--- config.mk ---
export PLATFORM = asap7
export DESIGN_NAME = guess_entry_controller
export DESIGN_NICKNAME = d
export VERILOG_FILES = /design/src/rtl/guess_entry_controller.sv
export SDC_FILE = /design/constraint.sdc
export NUM_CORES = 1
export LEC_CHECK = 0
export BUFFER_PORTS_ARGS = -buffer_cell BUFx2_ASAP7_75t_R
export CAP_MARGIN = 20
export CORE_ASPECT_RATIO = 1.75
export CORE_MARGIN = 1
export CORE_UTILIZATION = 45
export CORNER = BC
export CTS_CLUSTER_DIAMETER = 15
export DETAILED_ROUTE_END_ITERATION = 8
export HOLD_SLACK_MARGIN = 6.0
export PLACE_DENSITY = 0.68
export SLEW_MARGIN = 20
export SYNTH_ARGS = -nofsm -noshare
export SYNTH_HDL_FRONTEND = slang
export SYNTH_SLANG_ARGS = --single-unit
--- constraint.sdc ---
# times in ps, capacitances in fF
create_clock -name clock -period 190 [get_ports clock]
set_input_delay 19 -clock clock [delete_from_list [all_inputs] [get_ports clock]]
set_output_delay 19 -clock clock [all_outputs]
set_load 0.5 [all_outputs]
--- src/rtl/guess_entry_controller.sv ---
// Game sequencer for one Numberle round: keypad digit entry under a cursor, guess hand-off to the
// checker over valid/ready, try counting and win/loss termination.
module guess_entry_controller #(
  parameter int         MAX_TRIES = 6,
  parameter logic [3:0] BLANK     = 4'hF
) (
  input  logic        clock,
  input  logic        resetn,
  input  logic        key_valid,
  input  logic [3:0]  key_val,
  input  logic        btn_next,
  input  logic        btn_back,
  input  logic        btn_submit,
  input  logic        new_game,
  input  logic        guess_ready,
  input  logic        result_valid,
  input  logic        result_win,
  output logic [15:0] guess,
  output logic [1:0]  cursor,
  output logic        guess_valid,
  output logic [2:0]  try_count,
  output logic        entry_err,
  output logic        game_won,
  output logic        game_over
);

  typedef enum logic [2:0] {
    S_ENTRY,
    S_SUBMIT,
    S_WAIT,
    S_WON,
    S_LOST
  } state_t;

  localparam logic [2:0]  MAX_TRIES_L = 3'(MAX_TRIES);
  localparam logic [15:0] EMPTY_GUESS = {4{BLANK}};

  state_t      state_q, state_d;
  logic [15:0] guess_q, guess_d;
  logic [1:0]  cursor_q, cursor_d;
  logic        guess_valid_q, guess_valid_d;
  logic [2:0]  try_q, try_d;
  logic        entry_err_q, entry_err_d;
  logic        won_q, won_d;
  logic        over_q, over_d;
  logic        next_q, back_q, submit_q;

  logic        next_rise, back_rise, submit_rise;
  logic [15:0] guess_work;
  logic [2:0]  try_inc;

  function automatic logic has_blank(input logic [15:0] g);
    logic found;
    found = 1'b0;
    for (int i = 0; i < 4; i++) begin
      if (g[i*4 +: 4] == BLANK) found = 1'b1;
    end
    return found;
  endfunction

  assign next_rise   = btn_next & ~next_q;
  assign back_rise   = btn_back & ~back_q;
  assign submit_rise = btn_submit & ~submit_q;
  assign try_inc     = try_q + 3'd1;

  // NOTE: combinational block uses blocking '=' with every output defaulted first, so no latch
  // is inferred; state registers below use non-blocking '<=' only.
  always_comb begin
    state_d       = state_q;
    guess_d       = guess_q;
    cursor_d      = cursor_q;
    guess_valid_d = guess_valid_q;
    try_d         = try_q;
    entry_err_d   = 1'b0;
    won_d         = won_q;
    over_d        = over_q;
    guess_work    = guess_q;

    case (state_q)
      S_ENTRY: begin
        // Key write lands at the pre-move cursor; blank check sees this cycle's write.
        if (key_valid && key_val <= 4'd9) begin
          guess_work[{cursor_q, 2'b00} +: 4] = key_val;
        end else if (key_valid && key_val == 4'hF) begin
          guess_work[{cursor_q, 2'b00} +: 4] = BLANK;
        end
        guess_d = guess_work;

        if (next_rise && !back_rise) begin
          cursor_d = cursor_q + 2'd1;
        end else if (back_rise && !next_rise) begin
          cursor_d = cursor_q - 2'd1;
        end

        if (submit_rise) begin
          if (has_blank(guess_work)) begin
            entry_err_d = 1'b1;
          end else begin
            state_d       = S_SUBMIT;
            guess_valid_d = 1'b1;
          end
        end
      end

      S_SUBMIT: begin
        if (guess_valid_q && guess_ready) begin
          guess_valid_d = 1'b0;
          state_d       = S_WAIT;
        end
      end

      S_WAIT: begin
        if (result_valid) begin
          try_d = try_inc;
          if (result_win) begin
            state_d = S_WON;
            won_d   = 1'b1;
            over_d  = 1'b1;
          end else if (try_inc == MAX_TRIES_L) begin
            state_d = S_LOST;
            over_d  = 1'b1;
          end else begin
            state_d  = S_ENTRY;
            guess_d  = EMPTY_GUESS;
            cursor_d = 2'd0;
          end
        end
      end

      default: ;  // WON / LOST hold until new_game
    endcase

    if (new_game) begin
      state_d       = S_ENTRY;
      guess_d       = EMPTY_GUESS;
      cursor_d      = 2'd0;
      guess_valid_d = 1'b0;
      try_d         = 3'd0;
      entry_err_d   = 1'b0;
      won_d         = 1'b0;
      over_d        = 1'b0;
    end
  end

  always_ff @(posedge clock) begin
    if (!resetn) begin
      state_q       <= S_ENTRY;
      guess_q       <= EMPTY_GUESS;
      cursor_q      <= 2'd0;
      guess_valid_q <= 1'b0;
      try_q         <= 3'd0;
      entry_err_q   <= 1'b0;
      won_q         <= 1'b0;
      over_q        <= 1'b0;
      next_q        <= 1'b0;
      back_q        <= 1'b0;
      submit_q      <= 1'b0;
    end else begin
      state_q       <= state_d;
      guess_q       <= guess_d;
      cursor_q      <= cursor_d;
      guess_valid_q <= guess_valid_d;
      try_q         <= try_d;
      entry_err_q   <= entry_err_d;
      won_q         <= won_d;
      over_q        <= over_d;
      next_q        <= btn_next;
      back_q        <= btn_back;
      submit_q      <= btn_submit;
    end
  end

  assign guess       = guess_q;
  assign cursor      = cursor_q;
  assign guess_valid = guess_valid_q;
  assign try_count   = try_q;
  assign entry_err   = entry_err_q;
  assign game_won    = won_q;
  assign game_over   = over_q;

endmodule

; ---- Word level (Yosys, flattened, before mapping)
; Cells that the tools add are included.
[word_totals]
latchBits = 0
input_bits = 14
mem_bits_ro = 0
ff_bits = 31
n_memories = 0
ram_bits = 0
[op_classes]
eq_ne = 15
multipliers = 0
mux = 35
order_cmp = 1
div_mod_pow = 0
reduce_logical = 21
n_addsub = 4
shift = 3
bitwise = 9
[op_table]
columns = cell, count
row1 = $mux 16, 6
row2 = $bwmux 16, 2
row3 = $pmux 16 s2, 1
row4 = $eq 4x4->1 const B, 5
row5 = $mux 3, 6
row6 = $shift 4x6->16 const A, 1
row7 = $shiftx 4x6->16, 1
row8 = $shiftx 4x6->16 const A, 1
row9 = $mux 1, 12
row10 = $ne 2x2->1 const B, 6
row11 = $mux 2, 5
row12 = $reduce_and 5->1, 2
row13 = $pmux 3 s3, 1
row14 = $reduce_and 4->1, 2
row15 = $neg 4->6, 1
row16 = $not 1->1, 6
row17 = $reduce_and 3->1, 2
row18 = $reduce_bool 2->1, 3
row19 = $logic_and 1x1->1, 5
row20 = $le 4x4->1 const B, 1
row21 = $pmux 2 s2, 1
row22 = $reduce_or 4->1, 1
row23 = $add 3x1->3 const B, 1
row24 = $and 1x1->1, 3
row25 = other kinds (12), 13

; ---- Longest topological paths before layout
; Gate-level depths: netlist of the first run.
[logic_depth]
word_depth = 16
mapped_depth = 7
ltp_nobuf = 6

; ---- Worst setup path before layout of the first run
; Ideal clock, no wire load.
[synth_path]
path_type = reg2reg
start = register cursor_q[0], in the netlist cursor[0]
end = register state_q[0]
stages_incl_launch_ff = 8
setup_ps = 15.1
required_time_ps = 174.9
path_buffers = 1
slack_ps = 6.5
t_arrival_ps = 168.5
period_less_slack_ps = 183.5
cell_sequence = DFFHQNx1 -> BUFx6f -> AND2x4 -> AND3x1 -> AO21x2 -> AND5x1 -> AND4x1 -> OA21x2
[synth_between]
elab_chain_len = 15
word_cells_on_any_way = 21
cone_classes = add/sub (1) / eq/ne (5) / shift (3) / mux (11) / reduce/logical (1)
[synth_lines]
columns = element, line
row1 = start: declaration, 40  ; logic [1:0] cursor_q, cursor_d;
row2 = start signal: assignment, 161  ; cursor_q <= cursor_d;
row3 = $neg 4->6 (*), "83, 85"
row4 = $shiftx 4x6->16 / $shift 4x6->16 (equally long branches), "85, 83"
row5 = $bwmux 16, 85  ; guess_work[{cursor_q, 2'b00} +: 4] = BLANK;
row6 = $mux 16, 84  ; end else if (key_valid && key_val == 4'hF) begin
row7 = $mux 16 (*), 82  ; if (key_valid && key_val <= 4'd9) begin
row8 = $mux 16 (*), 79  ; case (state_q)
row9 = $eq 4x4->1, 56  ; if (g[i*4 +: 4] == BLANK) found = 1'b1;
row10 = $mux 1 (3 in a row), 56
row11 = $mux 1 (*), 56
row12 = $mux 1 (*), 95  ; if (submit_rise) begin
row13 = $mux 1 (*), 79
row14 = $ne 2x2->1 (no source line) (*), -
row15 = $reduce_and 5->1 (no source line) (*), -
row16 = end signal: assignment, 159  ; state_q <= state_d;
row17 = end: declaration, 38  ; state_t state_q, state_d;
; Mark *: on every way between the ends. The rest lies on a longest branch, timed or not. The select of a mux whose other input is x is not followed.
; A chain may end at the register's enable or synchronous reset.

; ---- Worst setup path in the final report of the first run
; Ends and elaborated chain as after synthesis.

==> results of run 1 <==
[sequential cells by signal, indices dropped and copies added (netlist names)]
name / flops
guess: 16
entry_err: 1
state_q: 3
guess_valid: 1
submit_q: 1
back_q: 1
next_q: 1
game_over: 1
try_count: 3
cursor: 2
game_won: 1
[cell families after synthesis]
group	Yosys count	synth area share
DFF	31	0.365
and+or+nand+nor	80	0.306
xor gates and xnor gates	2	0.0130
AOI/OAI and AO/OA	48	0.216
buffers and inverters	42	0.0996
[area by class of cell]
type	instances	share of cell area
Timing Repair Buffer	57	0.143
Tap cell	72	0.0679
Sequential cell	31	0.292
Multi-Input combinational cell	130	0.428
Clock buffer	8	0.0217
Inverter	32	0.0471
[power groups by stage]
| stage | Sequential [mW] | Combinational [mW] | Clock [mW] |
|---|---|---|---|
| detailed placement | 0.261 | 0.0725 | 0 |
| floorplan | 0.260 | 0.0543 | 0 |
| global route | 0.251 | 0.0797 | 0.161 |
| CTS | 0.251 | 0.0767 | 0.154 |
| finish | 0.251 | 0.0765 | 0.151 |
| global placement | 0.261 | 0.0723 | 0 |
[metrics by stage]
step	cells	hold WS, ps	worst slack [ps]
2_1_floorplan	203	21.2	6.46
3_3_place_gp	313	33.9	4.28
3_5_place_dp	313	34.1	2.24
4_1_cts	330	7.48	5.27
5_1_grt	330	6.26	0.150
6_report	330	8.38	4.81
[worst max-delay path: stages (launching register included)]
cell and delay (ps):
DFFHQNx1 45, BUFx3 20, INVx3 8, AND4x1 22, AO21x1 15, AND5x1 29
AND4x1 23, OA21x2 16
[per-layer routing]
layer | vias to the layer above | wire length [um] | track usage
M5 | 0 | 30 | 0.0364
M7 | - | 0 | 0
M2 | 976 | 154 | 0.110
M6 | 0 | 0 | 0
M3 | 83 | 292 | 0.179
M4 | 30 | 31 | 0.0224
M1 | 813 | - | -
[cells in the mapped netlist (all sizes together)]
library cell and instances:
OA31 1, AND4 4, OR5 1, DFFHQN 31, XNOR2 2, AOI211 2, INV 32, AOI21 2
OAI22 1, AO21 13, OR4 8, OA21 9, AND5 2, NAND3 2, AO32 16, NAND2 28
OR3 3, OR2 2, BUF 10, OA211 2, NOR3 1, AND2 10, AND3 14, NOR2 5
OAI21 2
[worst min path at each step]
stage / slack (ps) / depth (start not counted) / to / start
floorplan: 21 / 1 / back_q / btn_back
global placement: 34 / 2 / submit_q / btn_submit
detailed placement: 34 / 2 / submit_q / btn_submit
CTS: 7 / 3 / back_q / resetn
global route: 6 / 3 / back_q / resetn
finish: 8 / 3 / back_q / resetn
==> flow_summary_export.csv, run 1 <==
group,metric,value,unit
drt,vias_per_cell,5.76,
worst_setup_path,reg2reg_slack,5,ps
timing,slew_headroom,0.859,
clock_tree,cts-resized-gates,0,
drt,post_drt_wl_per_cell,1.54,um
floorplanning,die_area,89.8,um2
placed_design,place_area,29.6,um2
finish,fin_area,30.9,um2
power_and_ir_drop,p_sw,0.126,mW
timing,period_minus_slack,185,ps
floorplanning,chipWidth,7.61,um
timing,slew_violations,0,
min_path,hold_class,"in -> reg",
finish,area_growth,25.0,%
global_routing,track_usage,0.0725,
finish,layout_common_cells,"53 x BUFx2, 31 x DFFHQNx1, 30 x INVx1",
power_and_ir_drop,internal-power,0.352,mW
yosys,synth_top_area_cell,"DFFHQNx1",
drt,wl,509,um
finish,seq_area,9.04,um2
yosys,netlist_area,24.7,um2
job,maxCapViolations,0,
timing,setup_violations,0,
run_status,status,"complete, no violations",
global_routing,grt_max_degree,23,
placed_design,numPortBuffers,38,
finish,mostFrequentLayoutCell,"BUFx2",
clock_tree,htreeDepth,2,
power_and_ir_drop,p_leak,21.1,nW
power_and_ir_drop,finalPower,0.479,mW
power_and_ir_drop,switching_share,0.264,
worst_setup_path,crit_end,"state_q[0]",
power_and_ir_drop,p_clk_frac,0.316,
drt,drt_pass1_iterations,2,
floorplanning,coreArea,54.1,um2
worst_setup_path,endpoint_kind,"flop",
timing,tns,0,ps
yosys,syn_area_per_cell,0.122,um2
placed_design,gp_congestion,0.569,
yosys,seq_area_frac_synth,0.365,
floorplanning,initial_utilization,0.458,
power_and_ir_drop,power_frac_seq,0.524,
global_routing,overflow,0,
worst_setup_path,crit_type,"reg -> reg",
clock_tree,cts.sinks,31,
finish,drive_gt1_frac,0.372,
drt,route.detailed.drc,0,
yosys,yosysWarnings,1,
yosys,syn_inst,203,
worst_setup_path,start_kind,"flop",
timing,rsz0062_at_grt,"false",
placed_design,dp_hpwl,404,um
global_routing,grt_first_pass_wirelength,842,um
floorplanning,die_h,11.8,um
floorplanning,row_count,36,
worst_setup_path,ff2ff_path_depth,7,
timing,finClkSkew,2.55,ps
clock_tree,cts_tree,"done",
clock_tree,cts_setup_buffers,0,
drt,vias,1902,
timing,fin_crit_sh,0.975,
timing,fmaxAchievable,5400,MHz
finish,final.fill_count,344,
power_and_ir_drop,p_comb_frac,0.160,
finish,multiInputGateArea,13.2,um2
worst_setup_path,cp.arrival,215,ps
worst_setup_path,r2r-start,"cursor[0]",
clock_tree,hold_buffers,9,
yosys,synth_nets,217,
yosys,yosysUniqueCellTypes,31,
yosys,synth.top_cells.by_area,"DFFHQNx1 37%, NAND2x1 9.9%, AO32x1 7.5%",
timing,finalHoldViolations,0,
floorplanning,ioPinCount,39,
worst_setup_path,cp.required,220,ps
drt,drt_iter0_markers,36,
drt,ant_nets,0,
power_and_ir_drop,power_density,15500,nW/um2
yosys,synth_top_area_frac,0.365,
power_and_ir_drop,vdd_drop_max,6500,uV
yosys,ys_seq_elements,31,
global_routing,grt_pass1_vias,1979,
clock_tree,clockBufferDepth,2,
timing,tightest_slew,45.2,ps
clock_tree,clockRootBuffer,"BUFx2",
finish,antennaDiodeCount,0,
finish,utilization,0.572,
clock_tree,clk_pin_slew_worst_paths,21,ps
worst_setup_path,r2r_end,"state_q[0]",
clock_tree,clock_latency,37,ps
worst_setup_path,cp-startpoint,"cursor[0]",
worst_setup_path,path_max_fanout,6,
finish,final_net_count,271,
clock_tree,cts_made_buffers,5,
Power figures use the tool's default switching activity.
==> inputs of run 2 (changes only) <==
Settings changed: CELL_PAD_IN_SITES_DETAIL_PLACEMENT set to 1, CELL_PAD_IN_SITES_GLOBAL_PLACEMENT set to 1, CORE_UTILIZATION 45 to 38, PLACE_DENSITY 0.68 to 0.73.
==> run 2 against run 1 <==
Total power grew 3.3%. Die area grew 14%. Critical path depth shrank 1. Register-to-register slack gained 2 ps. Critical endpoint unchanged. Highest routed layer unchanged.
==> flow_summary_export.csv, run 2 (synthesized netlist as in run 1, its figures left out) <==
group,metric,value,unit
drt,vias_per_cell,5.74,
worst_setup_path,path_max_fanout,6,
drt,ant_nets,0,
floorplanning,initial_utilization,0.389,
clock_tree,cts_tree,"done",
placed_design,post-place-ws,-1.24,ps
run_status,status,"complete, no violations",
floorplanning,chipWidth,8.10,um
timing,fmaxAchievable,5470,MHz
global_routing,overflow,0,
drt,wl_m4,32,um
timing,period_minus_slack,183,ps
timing,tightest_slew,51.2,ps
drt,post_drt_wl_per_cell,1.64,um
global_routing,track_usage,0.0689,
global_routing,grt_first_pass_wirelength,892,um
timing,setup_violations,0,
placed_design,dp_hpwl,442,um
clock_tree,cts.sinks,31,
worst_setup_path,crit_type,"reg -> reg",
clock_tree,cts_made_buffers,5,
finish,fin_cells,337,
worst_setup_path,cp.arrival,213,ps
timing,tns,0,ps
finish,area_growth,26.6,%
clock_tree,htreeDepth,2,
placed_design,dp.cells,320,
finish,utilization,0.492,
drt,wl,552,um
placed_design,place_area,29.9,um2
timing,finalHoldViolations,0,
worst_setup_path,reg2reg_slack,7,ps
drt,vias,1934,
placed_design,gp_congestion,0.522,
timing,slew_violations,0,
finish,layout_common_cells,"53 x BUFx2, 30 x INVx1, 30 x DFFHQNx1",
timing,fin_ws,7.26,ps
global_routing,grt_pass1_vias,1987,
global_routing,grt_max_degree,23,
timing,slew_headroom,0.840,
clock_tree,clockBufferDepth,2,
clock_tree,clk_pin_slew_worst_paths,20,ps
placed_design,numPortBuffers,38,
power_and_ir_drop,vdd_drop_max,3770,uV
floorplanning,row_count,39,
worst_setup_path,cp.required,220,ps
clock_tree,cts_setup_buffers,0,
worst_setup_path,start_kind,"flop",
finish,fin_area,31.3,um2
finish,largest_reg_flops,16,
min_path,hold_class,"in -> reg",
power_and_ir_drop,power_density,15800,nW/um2
drt,drt_pass1_iterations,4,
finish,drive_gt1_frac,0.378,
timing,fin_crit_sh,0.962,
drt,route.detailed.drc,0,
power_and_ir_drop,p_leak,21.5,nW
clock_tree,clock_latency,37,ps
floorplanning,ioPinCount,39,
finish,antennaDiodeCount,0,
worst_setup_path,endpoint_kind,"flop",
finish,final_net_count,273,
drt,route.m3.wl,330,um
floorplanning,die_area,103,um2
clock_tree,clockRootBuffer,"BUFx2",
floorplanning,die_h,12.7,um
finish,final.fill_count,479,
floorplanning,coreArea,63.7,um2
drt,wl_m2,166,um
timing,finClkSkew,2.93,ps
job,maxCapViolations,0,
finish,mostFrequentLayoutCell,"BUFx2",
drt,drt_iter0_markers,73,
timing,rsz0062_at_grt,"false",
## run 2: cell types whose count changed in the layout (fill, tap and decap cells not counted), sizes merged
| cell | delta |
|---|---|
| BUF | +1 |
## run 2: report_power, final
part / internal (mW) / total [mW] / leakage (nW) / switching (mW)
Combinational: 0.0363 / 0.0754 / 16.5 / 0.0391
Sequential: 0.249 / 0.252 / 4.49 / 0.00322
Clock: 0.0833 / 0.167 / 0.533 / 0.0838
Total: 0.368 / 0.494 / 21.5 / 0.126
## run 2: path summary, 6_finish.rpt
path	from	endpoint	cells after the start
setup / recovery	cursor[0]	state_q[0]	6
hold reg to reg	state_q[2]	state_q[2]	1
setup reg to reg	cursor[0]	state_q[0]	6
hold / removal	resetn	submit_q	3
## run 2: through the flow
step                      hold WS (ps)  power [mW]
after floorplan                   21.2       0.315
after global placement            34.0       0.332
after detailed placement          34.1       0.333
after CTS                         7.28       0.498
after global routing              6.87       0.509
final                             8.75       0.494
## run 2: final cells by class
type / instances / area [um2] / share of cell area
Multi-Input combinational cell: 130 / 13.2 / 0.423
Tap cell: 78 / 2.27 / 0.0726
Inverter: 32 / 1.46 / 0.0466
Sequential cell: 31 / 9.05 / 0.289
Clock buffer: 7 / 0.714 / 0.0228
Timing Repair Buffer: 59 / 4.58 / 0.146
## run 2: layer usage
layer	part of all wire	track usage
M2	0.30	0.103
M3	0.60	0.174
M4	0.058	0.0220
M5	0.040	0.0306
M6	0	0
M7	0	0
## run 2: what timing repair did
action | in CTS | in global routing
hold endpoints to repair | 4 | 0
hold buffers | 10 | 0
resized for setup | 0 | 1
setup endpoints to repair | 0 | 1
## run 2: worst max-delay path, stage by stage, from the launching register on
cell and delay (ps):
DFFHQNx2 55, AND2x4 19, AND3x1 18, AO21x2 14, AND5x1 32, AND4x1 23, OA21x2 16
==> inputs of run 3 (changes only) <==
Settings changed: CORE_UTILIZATION 38 to 40, CTS_BUF_LIST set to BUFx4_ASAP7_75t_R, PLACE_DENSITY 0.73 to 0.77.
==> run 3 against run 2 <==
Register-to-register slack worse by 2 ps. Clock skew is 0.60 ps lower. Cell count stayed put. Largest power group unchanged. Count of clock-buffer cells in the layout is 2 lower. Clock power is 4% lower. Highest routed layer unchanged. Flip-flop and latch count stayed put. Worst setup slack worse by 2.1 ps. Total power is 0.95% lower. Maximum frequency is 1.2% lower. Sequential share of layout area hardly changed. Cell area hardly changed.
==> flow_summary_export.csv, run 3 (synthesized netlist as in run 1, its figures left out) <==
group,metric,value,unit
run_status,status,"complete, no violations",
clock_tree,cts_setup_buffers,0,
worst_setup_path,max_stage_delay,43,ps
power_and_ir_drop,power_density,15600,nW/um2
timing,period_minus_slack,185,ps
worst_setup_path,cp.arrival,219,ps
timing,rsz0062_at_grt,"false",
timing,slew_violations,0,
min_path,min_from,"result_valid",
finish,antennaDiodeCount,0,
drt,vias_per_cell,5.87,
clock_tree,clock_latency,41,ps
finish,layout_common_cells,"49 x BUFx2, 31 x DFFHQNx1, 30 x INVx1",
clock_tree,clk_pin_slew_worst_paths,15,ps
drt,vias,1977,
power_and_ir_drop,vdd_drop_max,8860,uV
floorplanning,row_count,38,
clock_tree,cts_tree,"done",
worst_setup_path,ff2ff_path_depth,7,
min_path,min_to,"try_count[0]",
timing,slew_headroom,0.839,
drt,drt_iter0_markers,32,
power_and_ir_drop,p_leak,21.4,nW
clock_tree,cts.sinks,31,
drt,wl,553,um
timing,fmaxAchievable,5410,MHz
placed_design,dp_hpwl,440,um
timing,finClkSkew,2.33,ps
min_path,min_path_cells,3,
job,maxCapViolations,0,
drt,route.detailed.drc,0,
floorplanning,ioPinCount,39,
drt,ant_nets,0,
worst_setup_path,r2r-start,"cursor[0]",
global_routing,grt_max_degree,23,
finish,drive_gt1_frac,0.379,
global_routing,grt_first_pass_wirelength,895,um
worst_setup_path,start_kind,"flop",
clock_tree,clockRootBuffer,"BUFx4",
global_routing,track_usage,0.0731,
finish,largest_reg_flops,16,
floorplanning,die_h,12.4,um
worst_setup_path,crit_type,"reg -> reg",
floorplanning,die_area,98.5,um2
worst_setup_path,path_max_fanout,8,
placed_design,numPortBuffers,38,
worst_setup_path,cp.required,224,ps
clock_tree,cts-resized-gates,0,
worst_setup_path,cp_cell_sequence,"BUFx6f, INVx3, AND4x1, AO21x1, AND5x1, AND4x1, OA21x2",
finish,area_growth,26.5,%
timing,tns,0,ps
timing,setup_violations,0,
global_routing,grt_pass1_vias,1995,
timing,whs,10.6,ps
drt,post_drt_wl_per_cell,1.64,um
floorplanning,initial_utilization,0.410,
clock_tree,cts_made_buffers,5,
min_path,hold_class,"in -> reg",
timing,finalHoldViolations,0,
finish,final_net_count,274,
finish,final.fill_count,470,
floorplanning,coreArea,60.4,um2
clock_tree,htreeDepth,2,
floorplanning,chipWidth,7.95,um
global_routing,overflow,0,
worst_setup_path,reg2reg_slack,5,ps
timing,tightest_slew,51.7,ps
worst_setup_path,slowest_stage,"DFFHQNx1",
worst_setup_path,r2r_end,"state_q[0]",
placed_design,gp_congestion,0.530,
drt,drt_pass1_iterations,2,
worst_setup_path,crit_path_frequent_cell,"AND4x1",
finish,mostFrequentLayoutCell,"BUFx2",
worst_setup_path,endpoint_kind,"flop",
clock_tree,clockBufferDepth,2,
timing,fin_crit_sh,0.973,
run 3: layout make-up:
type	instances	area (um2)	share of cell area
flip-flops and latches	31	9.04	0.289
multi-input cells	130	13.2	0.423
clock buffers	5	0.510	0.0163
inverters	32	1.46	0.0466
clock inverters	3	0.190	0.00605
repair buffers	60	4.65	0.149
well taps	76	2.22	0.0708
run 3: power by group:
group	switching, mW	internal, mW
clock network	0.0909	0.0691
registers	0.00249	0.250
logic	0.0404	0.0371
total	0.134	0.356
run 3: how the worst max path moves through the flow:
stage,start,slack (ps),to
5_1_grt,cursor[0],0.08,state_q[0]
3_5_place_dp,cursor[0],3,state_q[0]
4_1_cts,cursor[0],8,state_q[0]
6_report,cursor[0],5,state_q[0]
2_1_floorplan,cursor[0],6,state_q[0]
3_3_place_gp,cursor[0],5,state_q[0]
run 3: what timing repair did:
action | in CTS | in global routing
hold endpoints to repair | 4 | 0
endpoints found under the setup margin | 0 | 0
hold buffers | 11 | 0
run 3: per-stage QoR:
step | instance area (um2) | utilization | cells | total power, mW | setup slack [ps]
after floorplan | 24.7 | - | 203 | 0.315 | 6.46
after global placement | 29.8 | 0.493 | 318 | 0.333 | 4.90
after detailed placement | 29.8 | 0.493 | 318 | 0.334 | 3.37
after CTS | 31.3 | 0.518 | 337 | 0.491 | 7.83
after global routing | 31.3 | 0.518 | 337 | 0.503 | 0.0770
final | 31.3 | 0.518 | 337 | 0.489 | 5.13
run 3: layer usage:
metal / wire length, um / track usage / part of all wire
M7: 0 / 0 / 0
M6: 0 / 0 / 0
M5: 26 / 0.0298 / 0.047
M4: 36 / 0.0273 / 0.065
M3: 330 / 0.181 / 0.60
M2: 161 / 0.111 / 0.29
run 3: critical path, delay by kind of cell, from the launching register on:
family / cells / cell delay (ps)
AOI/OAI and AO/OA: 2 / 31
buffers and inverters: 2 / 29
DFF: 1 / 43
and+or+nand+nor: 3 / 74
